**config.mk**
```make
export PLATFORM = ihp-sg13g2
export DESIGN_NAME = mux_marshalling
export DESIGN_NICKNAME = d
export VERILOG_FILES = /design/src/rtl/mux_marshalling.sv
export SDC_FILE = /design/constraint.sdc
export NUM_CORES = 1
export LEC_CHECK = 0
export BUFFER_PORTS_ARGS = -buffer_cell sg13g2_buf_2
export CAP_MARGIN = 40
export CELL_PAD_IN_SITES_DETAIL_PLACEMENT = 0
export CELL_PAD_IN_SITES_GLOBAL_PLACEMENT = 1
export CORE_AREA = 25 25 92 95
export DETAILED_ROUTE_END_ITERATION = 7
export DIE_AREA = 0 0 117 120
export GPL_TIMING_DRIVEN = 0
export MAX_ROUTING_LAYER = Metal4
export PLACE_DENSITY = 0.75
export SKIP_CTS_REPAIR_TIMING = 1
export SLEW_MARGIN = 5
export SYNTH_ARGS = -nofsm -noshare
export SYNTH_HDL_FRONTEND = slang
export SYNTH_SLANG_ARGS = --single-unit
```
**constraint.sdc**
```tcl
create_clock -name clk -period 0.8 [get_ports clk]
set_input_delay 0.04 -clock clk [delete_from_list [all_inputs] [get_ports clk]]
set_output_delay 0.04 -clock clk [all_outputs]
set_load 0.005 [all_outputs]
```
**src/rtl/mux_marshalling.sv**
```systemverilog
// mux_marshalling: serial-to-parallel marshaller built as a steered mux
// rather than a shift chain. A bit-position counter selects which slot of
// a staging register receives each sampled serial bit; when the last slot
// is filled the whole word, including that completing bit, is copied to
// byte_out on the same edge.
//
// Parameters:
//   DATA_W    - assembled word width (2..64)
//   MSB_FIRST - 0: first received bit lands in bit 0; 1: in bit DATA_W-1
//
// Ports:
//   clk        - system clock, rising edge
//   rst        - synchronous active-high reset
//   serial_in  - serial data, one bit sampled per edge while rst=0
//   byte_out   - last fully assembled word, held between completions
//   byte_valid - (only with MUX_MARSHALLING_VALID_EN defined) one-cycle
//                pulse in the cycle byte_out has just been updated
//
// Optional feature macro: MUX_MARSHALLING_VALID_EN
module mux_marshalling #(
  parameter int unsigned DATA_W    = 8,
  parameter bit          MSB_FIRST = 1'b0
) (
  input  logic              clk,
  input  logic              rst,
  input  logic              serial_in,
  output logic [DATA_W-1:0] byte_out
`ifdef MUX_MARSHALLING_VALID_EN
  ,
  output logic              byte_valid
`endif
);

  localparam int unsigned CNT_W = (DATA_W > 1) ? $clog2(DATA_W) : 1;
  localparam logic [CNT_W-1:0] LAST_CNT = CNT_W'(DATA_W - 1);

  logic [CNT_W-1:0]  bit_cnt_q, bit_cnt_d;
  logic [DATA_W-1:0] stage_q, stage_d;
  logic [DATA_W-1:0] byte_out_q, byte_out_d;
  logic [CNT_W-1:0]  slot;
  logic              last_bit;

  // Slot steering and word completion
  always_comb begin
    bit_cnt_d  = bit_cnt_q;
    stage_d    = stage_q;
    byte_out_d = byte_out_q;
    slot       = MSB_FIRST ? (LAST_CNT - bit_cnt_q) : bit_cnt_q;
    last_bit   = (bit_cnt_q == LAST_CNT);

    stage_d[slot] = serial_in;
    if (last_bit) begin
      // stage_d already carries the completing bit in its final slot
      byte_out_d = stage_d;
      bit_cnt_d  = '0;
    end else begin
      bit_cnt_d  = bit_cnt_q + CNT_W'(1);
    end
  end

  // State registers with synchronous reset
  always_ff @(posedge clk) begin
    if (rst) begin
      bit_cnt_q  <= '0;
      stage_q    <= '0;
      byte_out_q <= '0;
    end else begin
      bit_cnt_q  <= bit_cnt_d;
      stage_q    <= stage_d;
      byte_out_q <= byte_out_d;
    end
  end

  assign byte_out = byte_out_q;

`ifdef MUX_MARSHALLING_VALID_EN
  logic byte_valid_q, byte_valid_d;

  // Pulse accompanies each byte_out update
  always_comb begin
    byte_valid_d = last_bit;
  end

  always_ff @(posedge clk) begin
    if (rst) begin
      byte_valid_q <= 1'b0;
    end else begin
      byte_valid_q <= byte_valid_d;
    end
  end

  assign byte_valid = byte_valid_q;
`endif

endmodule

```
==> results of run 1 <==
## cell families after synthesis
group | synth area share (%)
AOI/OAI and AO/OA | 6.51
xor gates and xnor gates | 1.89
muxes | 5.92
buffers and inverters | 7.57
and+or+nand+nor | 20.1
DFF | 57.5
other | 0.473
## layout by cell type (no fill, tap or decap)
cell / netlist / final
a21oi_1: 8 / 7
a21oi_2: 0 / 1
and3_1: 1 / 1
buf_1: 0 / 3
buf_2: 2 / 17
buf_4: 1 / 2
buf_8: 3 / 4
dfrbpq_1: 18 / 15
dfrbpq_2: 0 / 3
inv_1: 1 / 3
inv_2: 1 / 1
mux2_1: 5 / 5
nand2_1: 15 / 13
nand2_2: 1 / 3
nand2b_1: 1 / 1
nand3_1: 3 / 3
nand3b_1: 2 / 2
nand4_1: 1 / 1
nor2_1: 3 / 3
nor2b_1: 6 / 6
nor3_2: 0 / 3
o21ai_1: 3 / 3
tiehi: 1 / 18
xnor2_1: 2 / 2
## stage by stage
step / utilization, % / hold slack, ps / power [mW] / cells
6_report: 42.2 / 20.6 / 1.71 / 120
5_1_grt: 42.2 / 7.01 / 1.77 / 120
4_1_cts: 40.8 / 17.2 / 1.71 / 120
3_5_place_dp: 39.6 / 233 / 1.38 / 113
3_3_place_gp: 38.8 / 229 / 1.38 / 108
2_1_floorplan: - / 136 / 1.36 / 98
## critical path: stages (launching register included)
cell,delay (ps)
dfrbpq_2,210
buf_8,90
and3_1,120
buf_8,90
nand2_1,50
a21oi_1,70
## registers in the layout (all words and copies together) (netlist names)
name and count:
stage_q 7, byte_out 8, bit_cnt_q 3
## routing by layer
metal | up-vias | wire length [um]
Metal3 | 0 | 1010
Metal5 | - | 0
Metal1 | 340 | -
Metal2 | 223 | 1190
Metal4 | 0 | 0
## where the power goes
| group | total (mW) | internal, mW | switching [mW] |
|---|---|---|---|
| Combinational | 0.119 | 0.0614 | 0.0581 |
| Sequential | 1.26 | 1.25 | 0.0120 |
| Clock | 0.332 | 0.132 | 0.200 |
## final cells by class
type | count | share of cell area (%)
Inverter | 2 | 0.667
Clock inverter | 2 | 0.572
Tie cell | 18 | 6.86
Clock buffer | 5 | 2.38
Buffer | 5 | 4.19
Sequential cell | 18 | 46.6
Multi-Input combinational cell | 54 | 29.6
Timing Repair Buffer | 16 | 9.15
## final timing paths
kind                                   start           to  slack, ps  cells past startpoint
worst max-delay path            bit_cnt_q[0]  byte_out[6]         40                      5
worst max register to register  bit_cnt_q[0]  byte_out[6]         40                      5
worst min register to register    stage_q[1]  byte_out[1]        290                      2
worst min-delay path               serial_in  byte_out[7]         20                      3
==> results.json, run 1 <==
{
  "start_util_pct": 34.0,
  "synth_top_area_share_pct": 57.5,
  "top_usage_layer": "Metal2",
  "vias_per_cell": 4.69,
  "min_path_type": "input pin to flop",
  "final.fill_count": 288,
  "dieArea_um2": 14000,
  "place_congestion": 0.593,
  "tap_cells": 0,
  "gr-usage-metal4_pct": 0,
  "ys.flop_type": "dfrbpq_1",
  "critPathArrivalTime_ps": 820,
  "ys_seq_elements": 18,
  "metal2_usage_pct": 5.90,
  "status": "finished, final reports clean",
  "ys_warn_count": 1,
  "yosys.area.top_type": "dfrbpq_1",
  "clockRootBuffer": "buf_2",
  "cts_max_level": 2,
  "synth_area_um2": 1530,
  "setup_tns_ps": 0,
  "period_needed_ps": 758,
  "routed_wl_um": 2200,
  "die_x_um": 117,
  "drt_first_pass_iters": 3,
  "slew_viol_final": 0,
  "io_pins": 11,
  "diodes": 0,
  "antenna_found_initial": 0,
  "grt_max_degree": 9,
  "final_antenna_net_count": 0,
  "fin_nets": 123,
  "synthCells": 81,
  "yosysSeqAreaShare_pct": 57.5,
  "syn_to_final_growth_pct": 24.1,
  "grt_first_pass_wirelength_um": 3560,
  "drive_gt1_share_pct": 28.3,
  "drt_iter0_markers": 36,
  "finalHoldViolations": 0,
  "clk_pin_slew_ps": 60,
  "die_h_um": 120,
  "coreArea_um2": 4510,
  "power_per_cell_area_nw_per_um2": 898,
  "p_leak_nw": 169,
  "cts_inserted_buffers": 5,
  "dr_total_vias": 563,
  "syn_area_per_cell_um2": 18.9,
  "synth_common_cells": "18 x dfrbpq_1, 15 x nand2_1, 8 x a21oi_1, 6 x nor2b_1, 5 x mux2_1",
  "dp_slack_ps": -115,
  "worstMarginPinSlew_ps": 217,
  "crit_path_start_kind": "flop",
  "hpwlAfterDp_um": 1650,
  "cts_tree": "done",
  "synth_area_leaders": "dfrbpq_1 58%, nand2_1 7.1%, mux2_1 5.9%",
  "fmaxAchievable_ghz": 1.32,
  "drc": 0,
  "vdd_drop_max_mv": 4.01,
  "gr-usage-metal3_pct": 4.14,
  "synth.most_common_cell": "dfrbpq_1",
  "placedInstanceArea_um2": 1780,
  "routedWlPerCell_um": 18.4,
  "max_cap_viol_count": 0,
  "clkSinkCount": 18,
  "finalSetupViolations": 0,
  "clock_latency_ps": 190,
  "num_rows": 18,
  "grt_pass1_vias": 646,
  "end_kind": "flop",
  "multiInputGateArea_um2": 562,
  "port_buffers": 10,
  "worst_slack_ps": 41.7,
  "relSlewSlack_pct": 91.4,
  "seqCellArea_um2": 887,
  "cp.required_ps": 870,
  "overflow": 0,
  "skew_ps": 6.46,
  "post-route-period-util_pct": 94.8,
  "grt_use_total_pct": 3.43,
  "fin_area_um2": 1900,
  "path_max_fanout": 8,
  "drv_fanout": 0,
  "clk_path_buf_depth": 2,
  "worstSetupPathType": "flop to flop",
  "synth.distinct_cells": 21
}
(Power assumes the default switching activity.)
==> inputs of run 2 (changes only) <==
- HOLD_SLACK_MARGIN: default -> 0.06
==> run 2 against run 1 <==
Against the previous run: non-clock buffer count grew 2; sequential cell count stayed put; final cell count up 1.7%; clock-buffer cell count is the same; sequential share of layout area fell by 0.79 points; critical endpoint unchanged.
==> results.json, run 2 (synthesis gave the netlist of run 1 again) <==
{
  "final_common_cell": "tiehi",
  "clockRootBuffer": "buf_2",
  "worstSetupPathType": "flop to flop",
  "fin_nets": 125,
  "drt_first_pass_iters": 3,
  "switchingPower_mw": 0.271,
  "start_util_pct": 34.0,
  "cts_max_level": 2,
  "skew_ps": 7.11,
  "vdd_drop_max_mv": 4.02,
  "routedWlPerCell_um": 18.1,
  "clk_path_buf_depth": 2,
  "worst_slack_ps": 45.5,
  "grt_pass1_vias": 646,
  "drc": 0,
  "slew_viol_final": 0,
  "drv_fanout": 0,
  "dr_wl_metal3_um": 1050,
  "hpwlAfterDp_um": 1650,
  "clockPowerShare_pct": 19.4,
  "final_antenna_net_count": 0,
  "clock_latency_ps": 190,
  "grt_max_degree": 9,
  "multiInputGateArea_um2": 562,
  "path_max_fanout": 8,
  "cts_inserted_buffers": 5,
  "metal2_length_um": 1160,
  "cp.required_ps": 870,
  "clk_pin_slew_ps": 50,
  "io_pins": 11,
  "status": "finished, final reports clean",
  "overflow": 0,
  "layout_common_cells": "18 x tiehi, 17 x buf_2, 15 x dfrbpq_1",
  "power.internal_mw": 1.44,
  "dp.cells": 113,
  "power_mw": 1.72,
  "relSlewSlack_pct": 91.4,
  "dieArea_um2": 14000,
  "syn_to_final_growth_pct": 26.3,
  "min_path_type": "input pin to flop",
  "place_congestion": 0.593,
  "coreArea_um2": 4510,
  "post-route-period-util_pct": 94.3,
  "fin_area_um2": 1940,
  "num_rows": 18,
  "tap_cells": 0,
  "p_leak_nw": 168,
  "dr_total_vias": 578,
  "max_cap_viol_count": 0,
  "die_h_um": 120,
  "routed_wl_um": 2210,
  "worstMarginPinSlew_ps": 217,
  "final.fill_count": 285,
  "seq_power_share_pct": 73.3,
  "dp_slack_ps": -115,
  "clkSinkCount": 18,
  "p_comb_share_pct": 7.3,
  "vias_per_cell": 4.74,
  "end_kind": "flop",
  "p_sw_share_pct": 15.8,
  "diodes": 0,
  "period_needed_ps": 754,
  "fmaxAchievable_ghz": 1.33,
  "wl_metal4_um": 0,
  "grt_first_pass_wirelength_um": 3560,
  "crit_path_start_kind": "flop",
  "antenna_found_initial": 0,
  "drt_iter0_markers": 39,
  "finalHoldViolations": 0,
  "placedInstanceArea_um2": 1780,
  "top_layer": "Metal3",
  "cts_tree": "done",
  "largest_reg_flops": 8,
  "port_buffers": 10,
  "die_x_um": 117,
  "finalSetupViolations": 0,
  "stdcell_count": 122,
  "grt_use_total_pct": 3.43,
  "seqCellArea_um2": 887,
  "power_per_cell_area_nw_per_um2": 887,
  "critPathArrivalTime_ps": 820,
  "setup_tns_ps": 0,
  "drive_gt1_share_pct": 27.9
}
[run 2: cell count changes in the layout (fill, tap and decap cells not counted)]
cell           previous run  this run
dlygate4sd3_1             0         2
[run 2: worst paths after layout]
kind / cells past startpoint / from / to / slack (ps)
setup / recovery: 5 / bit_cnt_q[0] / byte_out[6] / 50
hold / removal: 4 / rst / stage_q[0] / 110
setup reg to reg: 5 / bit_cnt_q[0] / byte_out[6] / 50
hold reg to reg: 2 / stage_q[1] / byte_out[1] / 290
[run 2: per-stage QoR]
| stage | utilization (%) | hold WS (ps) |
|---|---|---|
| floorplan | - | 136 |
| global placement | 38.8 | 229 |
| detailed placement | 39.6 | 233 |
| CTS | 40.8 | 17.2 |
| global route | 43.0 | 132 |
| finish | 43.0 | 114 |
[run 2: power by group through the flow]
stage | sequential (mW) | clock (mW) | combinational [mW]
5_1_grt | 1.26 | 0.377 | 0.141
3_3_place_gp | 1.27 | 0 | 0.102
3_5_place_dp | 1.27 | 0 | 0.110
4_1_cts | 1.25 | 0.349 | 0.110
6_report | 1.26 | 0.333 | 0.125
2_1_floorplan | 1.27 | 0 | 0.0862
[run 2: area by class of cell]
class	instances	area share, %
tie	18	6.75
sequential	18	45.8
buffer	5	4.12
clock buffer	5	2.34
clock inverter	2	0.562
multi-input combinational	54	29.1
inverter	2	0.656
timing repair buffer	18	10.7
[run 2: routing by layer]
metal   GRT usage (%)  up-vias
Metal3           4.14        0
Metal2           5.90      234
Metal4              0        0
Metal1              -      344
Metal5              -        -
[run 2: worst max-delay path, stage by stage, from the launching register on]
cell and delay, ps:
dfrbpq_2 210, buf_8 90, and3_1 120, buf_8 90, nand2_1 50, a21oi_1 70
==> inputs of run 3 (changes only) <==
- CELL_PAD_IN_SITES_DETAIL_PLACEMENT: 0 -> default
- CELL_PAD_IN_SITES_GLOBAL_PLACEMENT: 1 -> default
- PLACE_DENSITY: 0.75 -> 0.65
==> run 3 against run 2 <==
Against the previous run: the run now ends with setup timing unresolved; final cell count increased by 4.1%; worst hold slack improved by 0.93 ps; design area grew 4.2%; non-clock buffer count grew 5; first-iteration DRC count down 51%; register-to-register slack got worse by 70 ps; clock-buffer cell count did not move; critical path depth up 2; combinational power is 18% higher; largest power group unchanged; highest routed layer is now Metal4.
==> results.json, run 3 (synthesis gave the netlist of run 1 again) <==
{
  "rsz0062_at_grt": "true",
  "cts_tree": "done",
  "vdd_drop_max_mv": 6.09,
  "seq_power_share_pct": 72.8,
  "largest_reg_flops": 8,
  "clkSinkCount": 18,
  "skew_ps": 4.27,
  "antenna_found_initial": 0,
  "start_util_pct": 34.0,
  "fin_nets": 130,
  "dp_slack_ps": -262,
  "post-route-period-util_pct": 103,
  "dieArea_um2": 14000,
  "final_antenna_net_count": 0,
  "crit_path_top_delay_cell": "dfrbpq_2",
  "p_comb_share_pct": 8.6,
  "hpwlAfterDp_um": 1760,
  "coreArea_um2": 4510,
  "cp.required_ps": 870,
  "cts_inserted_buffers": 5,
  "io_pins": 11,
  "die_x_um": 117,
  "cp_common_cell": "buf_16",
  "slew_viol_final": 0,
  "crit_family": "buffers and inverters",
  "drv_fanout": 0,
  "syn_to_final_growth_pct": 31.6,
  "finalHoldViolations": 0,
  "worstMarginPinSlew_ps": 212,
  "critical_path.cell_chain": "buf_8, buf_16, nand3_1, buf_4, buf_16, nand3b_1, o21ai_1",
  "setup_tns_ps": -113,
  "r2r_start": "bit_cnt_q[1]",
  "power_per_cell_area_nw_per_um2": 858,
  "power.internal_mw": 1.46,
  "drt_iter0_markers": 19,
  "p_sw_share_pct": 15.4,
  "clockRootBuffer": "buf_2",
  "status": "finished with violations",
  "grt_use_total_pct": 3.79,
  "grt_first_pass_wirelength_um": 3870,
  "drive_gt1_share_pct": 27.6,
  "clk_path_buf_depth": 2,
  "dr_total_vias": 623,
  "die_h_um": 120,
  "finalSetupViolations": 8,
  "drt_first_pass_iters": 3,
  "clockPowerShare_pct": 18.6,
  "clk_pin_slew_ps": 60,
  "fmaxAchievable_ghz": 1.21,
  "violations": "setup timing",
  "switchingPower_mw": 0.267,
  "diodes": 0,
  "utilization_pct": 44.8,
  "relSlewSlack_pct": 91.5,
  "grt_pass1_vias": 637,
  "overflow": 0,
  "vias_per_cell": 4.91,
  "tap_cells": 0,
  "crit_path_max_incr_delay_ps": 200,
  "routed_wl_um": 2500,
  "final.fill_count": 281,
  "routedWlPerCell_um": 19.7,
  "port_buffers": 10,
  "endpoint": "byte_out[0]",
  "layout_common_cells": "18 x buf_2, 18 x tiehi, 15 x dfrbpq_1",
  "end_kind": "flop",
  "grt_max_degree": 9,
  "worst_slack_ps": -24.7,
  "worstReg2RegEnd": "byte_out[0]",
  "critPathArrivalTime_ps": 890,
  "crit_path_start_kind": "flop",
  "cp.depth": 7,
  "place_congestion": 0.578,
  "path_buf_inv": 4,
  "power_mw": 1.73,
  "worstSetupPathType": "flop to flop",
  "min_path_type": "input pin to flop",
  "critPathLaunch": "bit_cnt_q[1]",
  "drc": 0,
  "num_rows": 18,
  "cts_max_level": 2,
  "p_leak_nw": 164,
  "path_max_fanout": 8,
  "r2r_cells": 7,
  "max_cap_viol_count": 0,
  "r2r_slack_ps": -20,
  "period_needed_ps": 825,
  "clock_latency_ps": 190
}
==> run 3: cell types whose count changed in the layout (fill, tap and decap cells not counted), sizes merged <==
cell  previous run  this run
buf             26        31
==> run 3: area by class of cell <==
type                       instances  area [um^2]  share of cell area (%)
multi-input combinational         54          553                    27.4
tie                               18          131                    6.47
sequential                        18          887                    44.0
clock inverter                     2         10.9                   0.540
timing repair buffer              23          298                    14.7
inverter                           2         12.7                   0.629
buffer                             5         79.8                    3.96
clock buffer                       5         45.4                    2.25
==> run 3: power groups by stage <==
stage | logic, mW | clock network, mW | registers [mW]
finish | 0.148 | 0.323 | 1.26
global route | 0.162 | 0.384 | 1.26
CTS | 0.110 | 0.343 | 1.25
detailed placement | 0.110 | 0 | 1.27
global placement | 0.102 | 0 | 1.27
floorplan | 0.0862 | 0 | 1.27
==> run 3: worst reg2reg max path, delay by kind of cell, from the launching register on <==
family / cells / stage delay (ps)
flops: 1 / 200
simple gates: 2 / 120
compound gates: 1 / 40
buf+inv: 4 / 340
==> run 3: worst min-delay path by stage <==
stage | startpoint | to | slack (ps) | depth (start not counted)
detailed placement | serial_in | byte_out[7] | 230 | 3
floorplan | serial_in | byte_out[7] | 140 | 2
CTS | serial_in | byte_out[7] | 20 | 3
global placement | serial_in | byte_out[7] | 230 | 3
finish | rst | stage_q[0] | 120 | 4
global route | rst | stage_q[0] | 110 | 4
==> run 3: per-layer routing <==
metal,track usage [%],wire length (um),up-vias
Metal5,-,0,-
Metal4,0,33,0
Metal2,7.06,1450,263
Metal1,-,-,356
Metal3,4.16,1020,4
==> run 3: stage by stage <==
stage / area [um^2] / std cells / hold slack (ps)
after floorplan: 1660 / 98 / 136
after global placement: 1750 / 108 / 231
after detailed placement: 1780 / 113 / 227
after CTS: 1840 / 120 / 21.6
after global routing: 2020 / 127 / 113
final: 2020 / 127 / 115
